===== src/rtl/cache_miss_handler_pkg.sv =====
// Shared cache types for the 4-way, 16-set, 32-byte-line cache: geometry,
// way encoding, miss engine states and address slicing helpers.
package cache_types;

    localparam int NUM_SETS  = 16;
    localparam int SET_W     = 4;
    localparam int OFFSET_W  = 5;
    localparam int LINE_BITS = 256;
    localparam int ADDR_W    = 32;
    localparam int TAG_W     = ADDR_W - SET_W - OFFSET_W;
    localparam int CNT_W     = 32;

    typedef enum logic [1:0] {
        Way_A = 2'd0,
        Way_B = 2'd1,
        Way_C = 2'd2,
        Way_D = 2'd3
    } way_t;

    typedef enum logic [2:0] {
        IDLE    = 3'd0,
        CAPTURE = 3'd1,
        WB      = 3'd2,
        FILL    = 3'd3,
        INSTALL = 3'd4,
        DONE    = 3'd5
    } miss_state_t;

    function automatic logic [TAG_W-1:0] addr_tag(input logic [ADDR_W-1:0] addr);
        return addr[ADDR_W-1 -: TAG_W];
    endfunction

    function automatic logic [SET_W-1:0] addr_set(input logic [ADDR_W-1:0] addr);
        return addr[OFFSET_W +: SET_W];
    endfunction

    function automatic logic [ADDR_W-1:0] line_addr(input logic [TAG_W-1:0] tag,
                                                     input logic [SET_W-1:0] set);
        return {tag, set, {OFFSET_W{1'b0}}};
    endfunction

endpackage


===== src/rtl/cache_miss_handler_perf_counter.sv =====
// Free-running event counter; wraps modulo 2^W, never saturates.
module perf_counter #(
    parameter int W = 32
) (
    input  logic         clk,
    input  logic         rst,
    input  logic         en,
    output logic [W-1:0] count
);

    // Count one per enabled cycle, cleared by synchronous reset.
    always_ff @(posedge clk) begin
        if (rst) begin
            count <= {W{1'b0}};
        end else if (en) begin
            count <= count + {{(W-1){1'b0}}, 1'b1};
        end
    end

endmodule


===== src/rtl/cache_miss_handler.sv =====
// Miss/eviction engine: writes back a dirty PLRU victim, refills the line
// over the DFP port and installs it into the victim way.
module cache_miss_handler
    import cache_types::*;
(
    input  logic                 clk,
    input  logic                 rst,
    input  logic                 miss_req,
    input  logic [ADDR_W-1:0]    miss_addr,
    input  logic [1:0]           victim_way,
    input  logic                 victim_valid,
    input  logic                 victim_dirty,
    input  logic [TAG_W-1:0]     victim_tag,
    input  logic [LINE_BITS-1:0] victim_data,
    output logic [ADDR_W-1:0]    dfp_addr,
    output logic                 dfp_read,
    output logic                 dfp_write,
    output logic [LINE_BITS-1:0] dfp_wdata,
    input  logic [LINE_BITS-1:0] dfp_rdata,
    input  logic                 dfp_resp,
    output logic                 fill_we,
    output logic [1:0]           fill_way,
    output logic [SET_W-1:0]     fill_set,
    output logic [TAG_W-1:0]     fill_tag,
    output logic [LINE_BITS-1:0] fill_data,
    output logic                 miss_done,
    output logic                 busy,
    output logic [CNT_W-1:0]     miss_count,
    output logic [CNT_W-1:0]     wb_count
);

    miss_state_t          state_r;
    logic [TAG_W-1:0]     tag_r;
    logic [SET_W-1:0]     set_r;
    way_t                 way_r;
    logic                 wb_needed_r;
    logic [TAG_W-1:0]     vtag_r;
    logic [LINE_BITS-1:0] vdata_r;
    logic [LINE_BITS-1:0] line_r;
    logic [ADDR_W-1:0]    dfp_addr_r;
    logic                 dfp_read_r;
    logic                 dfp_write_r;
    logic                 fill_we_r;
    logic                 miss_done_r;
    logic                 busy_r;
    logic                 wb_en_s;
    logic                 miss_en_s;

    // Miss FSM; every output strobe is registered alongside the state.
    always_ff @(posedge clk) begin
        if (rst) begin
            state_r     <= IDLE;
            tag_r       <= {TAG_W{1'b0}};
            set_r       <= {SET_W{1'b0}};
            way_r       <= Way_A;
            wb_needed_r <= 1'b0;
            vtag_r      <= {TAG_W{1'b0}};
            vdata_r     <= {LINE_BITS{1'b0}};
            line_r      <= {LINE_BITS{1'b0}};
            dfp_addr_r  <= {ADDR_W{1'b0}};
            dfp_read_r  <= 1'b0;
            dfp_write_r <= 1'b0;
            fill_we_r   <= 1'b0;
            miss_done_r <= 1'b0;
            busy_r      <= 1'b0;
        end else begin
            case (state_r)
                IDLE: begin
                    // Victim info is frozen here; later PLRU updates must not leak in.
                    if (miss_req) begin
                        state_r     <= CAPTURE;
                        tag_r       <= addr_tag(miss_addr);
                        set_r       <= addr_set(miss_addr);
                        way_r       <= way_t'(victim_way);
                        wb_needed_r <= victim_valid & victim_dirty;
                        vtag_r      <= victim_tag;
                        vdata_r     <= victim_data;
                        busy_r      <= 1'b1;
                    end
                end
                CAPTURE: begin
                    if (wb_needed_r) begin
                        state_r     <= WB;
                        dfp_write_r <= 1'b1;
                        dfp_addr_r  <= line_addr(vtag_r, set_r);
                    end else begin
                        state_r    <= FILL;
                        dfp_read_r <= 1'b1;
                        dfp_addr_r <= line_addr(tag_r, set_r);
                    end
                end
                WB: begin
                    if (dfp_resp) begin
                        state_r     <= FILL;
                        dfp_write_r <= 1'b0;
                        dfp_read_r  <= 1'b1;
                        dfp_addr_r  <= line_addr(tag_r, set_r);
                    end
                end
                FILL: begin
                    if (dfp_resp) begin
                        state_r    <= INSTALL;
                        dfp_read_r <= 1'b0;
                        line_r     <= dfp_rdata;
                        fill_we_r  <= 1'b1;
                    end
                end
                INSTALL: begin
                    state_r     <= DONE;
                    fill_we_r   <= 1'b0;
                    miss_done_r <= 1'b1;
                end
                DONE: begin
                    state_r     <= IDLE;
                    miss_done_r <= 1'b0;
                    busy_r      <= 1'b0;
                end
                default: begin
                    state_r     <= IDLE;
                    dfp_read_r  <= 1'b0;
                    dfp_write_r <= 1'b0;
                    fill_we_r   <= 1'b0;
                    miss_done_r <= 1'b0;
                    busy_r      <= 1'b0;
                end
            endcase
        end
    end

    // Counter enables: a writeback completes on its response, a refill in DONE.
    always_comb begin
        wb_en_s   = 1'b0;
        miss_en_s = 1'b0;
        if (state_r == WB) begin
            wb_en_s = dfp_resp;
        end else if (state_r == DONE) begin
            miss_en_s = 1'b1;
        end else begin
            wb_en_s   = 1'b0;
            miss_en_s = 1'b0;
        end
    end

    perf_counter #(.W(CNT_W)) u_miss_cnt (
        .clk   (clk),
        .rst   (rst),
        .en    (miss_en_s),
        .count (miss_count)
    );

    perf_counter #(.W(CNT_W)) u_wb_cnt (
        .clk   (clk),
        .rst   (rst),
        .en    (wb_en_s),
        .count (wb_count)
    );

    assign dfp_addr  = dfp_addr_r;
    assign dfp_read  = dfp_read_r;
    assign dfp_write = dfp_write_r;
    assign dfp_wdata = vdata_r;
    assign fill_we   = fill_we_r;
    assign fill_way  = way_r;
    assign fill_set  = set_r;
    assign fill_tag  = tag_r;
    assign fill_data = line_r;
    assign miss_done = miss_done_r;
    assign busy      = busy_r;

endmodule


===== config.mk =====
export PLATFORM = ihp-sg13g2
export DESIGN_NAME = cache_miss_handler
export DESIGN_NICKNAME = d
export VERILOG_FILES = /design/src/rtl/cache_miss_handler_pkg.sv /design/src/rtl/cache_miss_handler_perf_counter.sv /design/src/rtl/cache_miss_handler.sv
export SDC_FILE = /design/constraint.sdc
export NUM_CORES = 1
export LEC_CHECK = 0
export ABC_CLOCK_PERIOD_IN_PS = 1900
export BUFFER_PORTS_ARGS = -buffer_cell sg13g2_buf_2
export CORE_ASPECT_RATIO = 0.5
export CORE_UTILIZATION = 25
export CTS_BUF_LIST = sg13g2_buf_4 sg13g2_buf_8
export DETAILED_ROUTE_END_ITERATION = 7
export HOLD_SLACK_MARGIN = 0.06
export PLACE_DENSITY_LB_ADDON = 0.2
export SLEW_MARGIN = 20
export SYNTH_ARGS = -nofsm -noshare
export SYNTH_HDL_FRONTEND = slang
export SYNTH_SLANG_ARGS = --single-unit

===== constraint.sdc =====
create_clock -name clk -period 1.9 [get_ports clk]
set_input_delay 0.38 -clock clk [delete_from_list [all_inputs] [get_ports clk]]
set_output_delay 0.38 -clock clk [all_outputs]
set_load 0.02 [all_outputs]

==> results of run 1 <==
[stage by stage]
| step | std cells | setup WS (ps) | total power [mW] |
|---|---|---|---|
| 6_report | 5333 | 226 | 32.7 |
| 3_5_place_dp | 5009 | 77.1 | 24.4 |
| 3_3_place_gp | 5008 | 65.8 | 24.4 |
| 4_1_cts | 5153 | 63.0 | 32.7 |
| 2_1_floorplan | 3674 | 580 | 22.3 |
| 5_1_grt | 5333 | 29.4 | 33.9 |
[registers in the layout, indices dropped and copies added (netlist names), 2 cells and up]
signal	cells
vtag_r	23
dfp_addr	27
fill_data	256
fill_way	2
fill_tag	23
state_r	3
fill_set	4
u_miss_cnt.count	32
u_wb_cnt.count	32
dfp_wdata	256
[cell usage after synthesis (all sizes together), types with 11 or more instances]
library cell and count:
and2 11, nand4 16, xor2 31, mux2 23
a21oi 587, nor3 30, nand3 27, dfrbpq 664
nor2 104, nand2 1165, or3 12, buf 251
xnor2 20, o21ai 20
[what timing repair did]
| action | in CTS | in global routing |
|---|---|---|
| endpoints found under the hold margin | 31 | 180 |
| setup endpoints to repair | 0 | 23 |
| resized for setup | 0 | 2 |
| hold buffers | 31 | 180 |
[worst paths after layout]
| check | to | slack, ps | cells after the start |
|---|---|---|---|
| worst max-delay path | dfp_wdata[4]$_SDFFE_PP0P_ | 230 | 8 |
| worst max register to register | dfp_wdata[4]$_SDFFE_PP0P_ | 230 | 8 |
| worst min-delay path | fill_data[240]$_SDFFE_PP0P_ | 130 | 3 |
| worst min register to register | fill_data[94]$_SDFFE_PP0P_ | 300 | 2 |
[worst min-delay path, cell delays in order]
cell     delay (ps)
buf_2            60
nand2_1          30
a21oi_1          50
[layout make-up]
cell class	count	area [um2]	share of cell area, %
clock buffer	113	2670	3.56
inverter	8	43.5	0.0581
multi-input combinational	2082	17300	23.1
sequential	664	32500	43.4
tie	669	4860	6.48
timing repair buffer	1797	17500	23.4
[cells by family (layout without fill, tap and decap cells)]
family,count (synthesis),count (layout),share of synthesized area [%]
multiplexers,23,23,0.800
flip-flops,664,664,62.3
AO/OA/AOI/OAI,611,611,10.6
other,2,669,0.0278
XOR/XNOR,51,51,1.42
AND/OR/NAND/NOR,1397,1397,20.3
buffers and inverters,259,1918,4.51
[report_power, final]
group | internal (mW) | switching (mW)
logic | 1.60 | 2.58
clock network | 4.37 | 3.82
registers | 20.0 | 0.329
[routing by layer]
layer / wire (um) / vias up / GRT usage [%]
Metal1: - / 14300 / -
Metal2: 105000 / 13400 / 24.0
Metal3: 88600 / 603 / 16.7
Metal4: 6120 / 32 / 0.344
Metal5: 1070 / - / 0.185
==> metrics.md, run 1 <==
| Metric | Value |
|---|---|
| Critical-path cell list | `buf_2 > inv_1 > and3_1 > buf_2 > buf_1 > buf_1 > nand2_1 > a21oi_1` |
| Final count of negative-setup-slack endpoints | `0` |
| Min cycle time layout | `between 1500 and 2000 ps` |
| Post-synth top flop | `dfrbpq_1` |
| Slew HR | `between 80% and 90%` |
| Clock Latency Late Sink | `between 400 and 500 ps` |
| Critical Path Fanout Max | `8` |
| Hold WC Path Type | `in -> reg` |
| Commonest non-fill, non-tap cell in the layout | `buf_2` |
| Routed WL | `201000 um` |
| Max Buffers Root-to-Sink | `3` |
| H-tree levels | `4` |
| RSZ-0062 raised after global routing | `false` |
| Grt ovf | `0` |
| Largest net degree at the start of global routing | `17` |
| Worst clock skew | `12.0 ps` |
| DRC Markers | `0` |
| Synth cell types | `34` |
| PortBufs | `~1200` |
| Seq cells post-synth | `approximately 660` |
| Final hold vios | `0` |
| Tcrit/Tclk final | `roughly nine tenths` |
| Crit path capture type | `register` |
| CTS tree | `done` |
| Setup TNS Final | `0 ps` |
| Required time of the critical path | `roughly 2200 ps` |
| DR vias/cell | `between 5 and 6` |
| Total CTS buffers | `100` |
| Post-Layout Inst Area | `~75000 um2` |
| Highest Clock Rate | `597 MHz` |
| Worst IR drop on VDD | `22.2 mV` |
| Mapped cell area | `around 52000 um2` |
| Fill count | `about 14000` |
| Critical path buffer and inverter count | `5` |
| Max-cap viol count | `0` |
| Worst hold slack | `between 100 and 150 ps` |
| Die H | `~360 um` |
| Synthesis Warnings | `1` |
| Crit path kind | `reg -> reg` |
| Placed inst area | `a little under 70000 um2` |
| P per Cell Area | `436 nW/um2` |
| Slowest cell on the critical path | `dfrbpq_1` |
| Die area | `~240000 um2` |
| Core Region | `~210000 um2` |
| # Taps | `0` |
| Average size of a mapped cell | `roughly 17 um2` |
| Failing checks | `fanout limit` |
| Gp weighted congestion | `0.619` |
| P&R area growth vs syn | `43.5%` |
| Most frequent cells in the layout | `1255 x buf_2, 1164 x nand2_1, 664 x dfrbpq_1, 664 x tiehi, 587 x a21oi_1` |
| Clock tree root buffer cell | `buf_8` |
| First-pass GRT wire length | `267000 um` |
| Worst setup startpoint | `state_r[2]$_SDFFE_PP0P_` |
| IO Pins | `around 1200` |
| Clk sinks | `between 600 and 700` |
| Hold Path Origin | `dfp_rdata[240]` |
| Lkg Pwr | `between 8000 and 9000 nW` |
| WL/cell | `between 30 and 40 um` |
| Worst Tran Pin Value | `between 300 and 400 ps` |
| Final ANT Viol Nets | `0` |
| RR Startpoint | `state_r[2]$_SDFFE_PP0P_` |
| CP Launch Type | `register` |
| # Post-CTS Setup Buffers | `0` |
| Std cell rows | `85` |
| Sequential share of the synthesized area | `62.3%` |
| Post-synth top area cell | `dfrbpq_1` |
| # nets final | `a little under 6000` |
| Vias in the first global route | `28600` |
| Final core utilization | `between 30% and 40%` |
| Overall routing resource usage | `10.2%` |
| Post-DP HPWL | `roughly 170000 um` |
| Initial antenna violation count | `6` |
| Vias post-DR | `between 20000 and 30000` |
| Crit-path max cell delay | `about 260 ps` |
| Share of cells above drive strength 1 | `a little over a quarter` |
| Synth top area cells | `dfrbpq_1 62%, nand2_1 16%, a21oi_1 10%` |
| Data arrival time at the worst-slack endpoint | `between 1500 and 2000 ps` |
| Worst-path clk slew | `about 40 ps` |
| Top cell type's share of synthesized area | `between 60% and 70%` |
| Die X | `slightly below 700 um` |
| Antenna diodes | `0` |
| Status | `finished, violations left` |
| Initial core utilization | `25.2%` |
| Family with the most delay on the worst path | `buffers and inverters` |
| Cell count after synthesis | `3007` |
| Max-fanout violation count | `1` |
| First DRT Iteration DRCs | `1644` |
| Slew Limit Fails | `0` |
| DRT Pass-1 Iters | `5` |
No activity file was read; power rests on OpenSTA's default activity.
==> run 2: changes to the inputs <==
- CORE_ASPECT_RATIO: 0.5 -> not set
==> run 2 against run 1 <==
- register-to-register slack improved by 80 ps
- highest routed layer unchanged
- critical path type unchanged
- sequential power about the same
- power increased by 1.0%
- the flow still finishes with violations (fanout limit)
==> metrics.md, run 2 (synthesis results as in run 1) <==
| Metric | Value |
|---|---|
| PortBufs | `between 1000 and 1500` |
| Highest Clock Rate | `~630 MHz` |
| Max Buffers Root-to-Sink | `3` |
| Hold WC Path Type | `in -> reg` |
| Worst IR drop on VDD | `9.64 mV` |
| Post-DP HPWL | `between 150000 and 200000 um` |
| Worst clock skew | `~20 ps` |
| Antenna diodes | `0` |
| Initial core utilization | `roughly a quarter` |
| Worst-path clk slew | `about 30 ps` |
| Overall routing resource usage | `a little under 10%` |
| IO Pins | `~1200` |
| WL/cell | `between 30 and 40 um` |
| Worst hold slack | `144 ps` |
| Vias in the first global route | `~29000` |
| Commonest non-fill, non-tap cell in the layout | `buf_2` |
| Final core utilization | `a little under two fifths` |
| CP Launch Type | `register` |
| Min cycle time layout | `roughly 1600 ps` |
| Routed WL | `roughly 190000 um` |
| Most frequent cells in the layout | `1232 x buf_2, 1164 x nand2_1, 664 x dfrbpq_1, 664 x tiehi, 587 x a21oi_1` |
| Post-Layout Inst Area | `approximately 79000 um2` |
| First DRT Iteration DRCs | `~1500` |
| Slowest cell on the critical path | `buf_1` |
| Cell repeated most along the worst path | `buf_1` |
| RSZ-0062 raised after global routing | `false` |
| Gp weighted congestion | `0.635` |
| Clock Latency Late Sink | `430 ps` |
| Initial antenna violation count | `2` |
| WHS Path Cells | `3` |
| Setup TNS Final | `0 ps` |
| First-pass GRT wire length | `259000 um` |
| Core Region | `207000 um2` |
| P&R area growth vs syn | `50.8%` |
| P per Cell Area | `420 nW/um2` |
| Crit path capture type | `register` |
| Multi-input gate area | `17300 um2` |
| # Post-CTS Setup Buffers | `0` |
| CTS tree | `done` |
| Crit-path max cell delay | `220 ps` |
| Tcrit/Tclk final | `between 80% and 90%` |
| Grt ovf | `0` |
| Die area | `between 200000 and 250000 um2` |
| FF+latch area | `between 30000 and 40000 um2` |
| Clock tree root buffer cell | `buf_8` |
| DR vias/cell | `5.11` |
| Lkg Pwr | `8440 nW` |
| Fill count | `13400` |
| Total CTS buffers | `between 100 and 150` |
| Critical-path cell list | `buf_1 > nor2b_1 > and3_1 > buf_4 > buf_1 > buf_1 > nand2_1 > a21oi_1` |
| Final count of negative-setup-slack endpoints | `0` |
| Resize count post-CTS | `0` |
| DRT Pass-1 Iters | `5` |
| Worst Tran Pin Value | `around 350 ps` |
| Cell total after placement | `between 5000 and 6000` |
| # nets final | `just over 6000` |
| Placed inst area | `a little under 70000 um2` |
| Reg2Reg Depth | `8` |
| Die H | `~490 um` |
| Largest net degree at the start of global routing | `17` |
| Max-cap viol count | `0` |
| Crit path kind | `reg -> reg` |
| Share of cells above drive strength 1 | `between 20 and 25%` |
| Critical Path Fanout Max | `8` |
| Final hold vios | `0` |
| Hold buffers post-CTS | `between 200 and 300` |
| Data arrival time at the worst-slack endpoint | `about 1900 ps` |
| Failing checks | `fanout limit` |
| Die X | `approximately 500 um` |
| Vias post-DR | `between 20000 and 30000` |
| Final ANT Viol Nets | `0` |
| Slew Limit Fails | `0` |
| Std cell rows | `120` |
| Slew HR | `a little under nine tenths` |
| # Taps | `0` |
| H-tree levels | `4` |
| Clk sinks | `664` |
| Non-Filler Instances | `around 5600` |
| Max-fanout violation count | `1` |
| DRC Markers | `0` |
| Status | `finished, violations left` |
| Required time of the critical path | `between 2000 and 2500 ps` |
run 2: cell types whose count changed in the layout (fill, tap and decap cells not counted), moves of 2 or more:
| cell | before | now |
|---|---|---|
| dlygate4sd3_1 | 211 | 439 |
| buf_2 | 1255 | 1232 |
| buf_1 | 311 | 328 |
| inv_1 | 8 | 12 |
| buf_4 | 6 | 9 |
| buf_8 | 127 | 129 |
run 2: worst paths after layout:
kind,from,to,slack [ps]
setup / recovery,state_r[1]$_SDFFE_PP0P_,fill_data[84]$_SDFFE_PP0P_,310
hold / removal,victim_data[29],dfp_wdata[29]$_SDFFE_PP0P_,140
setup reg to reg,state_r[1]$_SDFFE_PP0P_,fill_data[84]$_SDFFE_PP0P_,310
hold reg to reg,fill_data[231]$_SDFFE_PP0P_,fill_data[231]$_SDFFE_PP0P_,290
run 2: metrics by stage:
step / total power, mW / worst slack, ps
floorplan: 22.3 / 580
global placement: 24.3 / 241
detailed placement: 24.3 / 265
CTS: 33.0 / 239
global route: 34.2 / 48.0
finish: 33.0 / 307
run 2: power breakdown:
part           internal [mW]  total (mW)  switching (mW)
Clock                   4.46        8.36            3.89
Sequential              20.0        20.3           0.302
Combinational           1.81        4.38            2.56
Total                   26.3        33.0            6.76
run 2: layer usage:
layer,global-route usage [%],vias up,wire length [um]
Metal1,-,14800,-
Metal2,22.7,13200,98000
Metal3,17.0,459,90700
Metal4,0.191,4,4160
Metal5,0,-,27
run 2: layout make-up:
type / count / area share [%]
Sequential cell: 664 / 41.3
Timing Repair Buffer: 2023 / 27.0
Multi-Input combinational cell: 2082 / 22.0
Tie cell: 669 / 6.17
Clock buffer: 115 / 3.45
Inverter: 8 / 0.0553
Clock inverter: 6 / 0.0507
run 2: worst max-delay path: cells and delay by family (launching register included):
family                 cells  cell delay, ps
buffers and inverters      4             690
and+or+nand+nor            3             510
DFF                        1             180
AOI/OAI and AO/OA          1              80
==> run 3: changes to the inputs <==
- ABC_CLOCK_PERIOD_IN_PS: 1900 -> 1450
- clock period: 1.9 -> 1.45 ns (I/O delays scaled with it)
==> run 3 against run 2 <==
- the flow still finishes with violations (fanout limit)
- via count grew 3.6%
- clock power up 30%
- cell count rose by 3.2%
- register-to-register slack worse by 210 ps
- clock-buffer cell count down 1
- fmax grew 18%
- first-iteration DRC count is 13% higher
- sequential power up 31%
- combinational power up 42%
- die area did not move
- setup slack lost 210 ps
- global-route usage is 0.19 points higher
- critical endpoint is now dfp_wdata[123]$_SDFFE_PP0P_
- highest routed layer unchanged
==> metrics.md, run 3 (synthesis results as in run 1) <==
| Metric | Value |
|---|---|
| RR Startpoint | `state_r[1]$_SDFFE_PP0P_` |
| DRC Markers | `0` |
| Crit path capture type | `register` |
| Critical Path Fanout Max | `8` |
| Largest net degree at the start of global routing | `17` |
| H-tree levels | `4` |
| First-pass GRT wire length | `between 200000 and 300000 um` |
| PortBufs | `1206` |
| Min cycle time layout | `roughly 1400 ps` |
| Critical R2R Capture | `dfp_wdata[123]$_SDFFE_PP0P_` |
| Worst clock skew | `18.2 ps` |
| Worst Tran Pin Value | `289 ps` |
| Total CTS buffers | `about 100` |
| IO Pins | `about 1200` |
| Grt ovf | `0` |
| CP Launch Type | `register` |
| Pre-CTS setup slack | `-60.3 ps` |
| Clock Latency Late Sink | `about 420 ps` |
| Crit path kind | `reg -> reg` |
| Highest Clock Rate | `739 MHz` |
| Vias post-DR | `approximately 30000` |
| P per Cell Area | `around 530 nW/um2` |
| Vias in the first global route | `30600` |
| Most frequent cells in the layout | `1291 x buf_2, 1164 x nand2_1, 664 x tiehi` |
| Worst hold slack | `about 120 ps` |
| Cell repeated most along the worst path | `buf_8` |
| Power Total | `approximately 44 mW` |
| Tcrit/Tclk final | `93.4%` |
| Hold Path Origin | `victim_valid` |
| Clk sinks | `664` |
| Core Region | `around 210000 um2` |
| DR vias/cell | `about 5.1` |
| PnR worst setup slack | `a little under 100 ps` |
| Slew Limit Fails | `0` |
| Lkg Pwr | `just over 8000 nW` |
| Initial core utilization | `around 25%` |
| Std cell rows | `120` |
| # nets final | `roughly 6300` |
| CTS tree | `done` |
| Worst IR drop on VDD | `25.7 mV` |
| Die H | `492 um` |
| Crit-path max cell delay | `about 210 ps` |
| P&R area growth vs syn | `56.6%` |
| WHS Path Cells | `3` |
| Hold WC Path Type | `in -> reg` |
| Die area | `approximately 240000 um2` |
| Slowest cell on the critical path | `dfrbpq_2` |
| Die X | `between 400 and 500 um` |
| Reg-to-reg setup timing slack | `100 ps` |
| Required time of the critical path | `approximately 1700 ps` |
| Final count of negative-setup-slack endpoints | `0` |
| Antenna diodes | `0` |
| Critical-path cell list | `nor2_1 > and3_2 > buf_8 > buf_8 > buf_8 > buf_2 > buf_8 > nand2_1 > a21oi_1` |
| Hold Path Sink | `wb_needed_r$_SDFFE_PP0P_` |
| Post-DP HPWL | `161000 um` |
| Data arrival time at the worst-slack endpoint | `1630 ps` |
| DRT Pass-1 Iters | `5` |
| WL/cell | `approximately 34 um` |
| Commonest non-fill, non-tap cell in the layout | `buf_2` |
| Clock tree root buffer cell | `buf_8` |
| Max Buffers Root-to-Sink | `3` |
| Final ANT Viol Nets | `0` |
| Gp weighted congestion | `0.630` |
| Overall routing resource usage | `between 10% and 20%` |
| Initial antenna violation count | `2` |
| Failing checks | `fanout limit` |
| Max-cap viol count | `0` |
| RSZ-0062 raised after global routing | `false` |
| # Taps | `0` |
| Status | `finished, violations left` |
| Reg2Reg Depth | `9` |
| Worst-path clk slew | `~40 ps` |
| Share of cells above drive strength 1 | `about 26%` |
| Slew HR | `around nine tenths` |
| Final hold vios | `0` |
| Routed WL | `between 150000 and 200000 um` |
| Max-fanout violation count | `1` |
| First DRT Iteration DRCs | `about 1700` |
==> run 3: cell count changes in the layout (fill, tap and decap cells not counted), sizes merged <==
cell,delta
inv,+1
buf,+54
dlygate4sd3,+121
==> run 3: how the worst max path moves through the flow <==
stage / cells after the start / to / slack (ps) / start
finish: 9 / dfp_wdata[123]$_SDFFE_PP0P_ / 100 / state_r[1]$_SDFFE_PP0P_
global route: 7 / wb_needed_r$_SDFFE_PP0P_ / 2 / state_r[1]$_SDFFE_PP0P_
CTS: 8 / vtag_r[14]$_SDFFE_PP0P_ / 7 / state_r[1]$_SDFFE_PP0P_
detailed placement: 9 / dfp_wdata[84]$_SDFFE_PP0P_ / -60 / miss_req
global placement: 7 / fill_data[126]$_SDFFE_PP0P_ / -10 / state_r[1]$_SDFFE_PP0P_
floorplan: 7 / u_miss_cnt.count[24]$_SDFFE_PP0P_ / 160 / u_miss_cnt.count[3]$_SDFFE_PP0P_
==> run 3: power by group <==
| group | switching (mW) | total [mW] | internal [mW] |
|---|---|---|---|
| Combinational | 3.45 | 6.23 | 2.78 |
| Clock | 5.09 | 10.9 | 5.80 |
| Sequential | 0.400 | 26.6 | 26.2 |
| Total | 8.95 | 43.7 | 34.8 |
==> run 3: layer usage <==
layer	routed length (um)	vias to the layer above	global-route usage, %
Metal5	12	-	0
Metal3	90700	601	17.0
Metal1	-	15100	-
Metal2	99200	13700	23.6
Metal4	5260	2	0.230
==> run 3: layout make-up <==
cell class / count / area (um2)
clock inverter: 7 / 49.0
sequential: 664 / 32500
tie: 669 / 4860
inverter: 8 / 45.4
multi-input combinational: 2082 / 17300
clock buffer: 114 / 2690
timing repair buffer: 2199 / 24200
fill: 13200 / 125000
==> run 3: worst max-delay path, delay by kind of cell (launching register included) <==
kind | cells | cell delay, ps
buffers and inverters | 5 | 510
and+or+nand+nor | 3 | 370
DFF | 1 | 210
AOI/OAI and AO/OA | 1 | 110
==> run 3: what timing repair did <==
item	4_1_cts	5_1_grt
endpoints found under the setup margin	34	337
pin swaps	1	4
hold buffers	560	0
setup buffers	1	8
endpoints found under the hold margin	560	0
resized for setup	4	21
cloned	0	0
==> run 3: per-stage QoR <==
stage                     utilization [%]  std cells  TNS [ps]  area [um2]
after floorplan                         -       3674         0       57000
after global placement               33.6       5051     -62.0       69700
after detailed placement             33.7       5053      -774       69700
after CTS                            39.4       5735         0       81600
after global routing                 39.5       5743         0       81700
final                                39.5       5743         0       81700
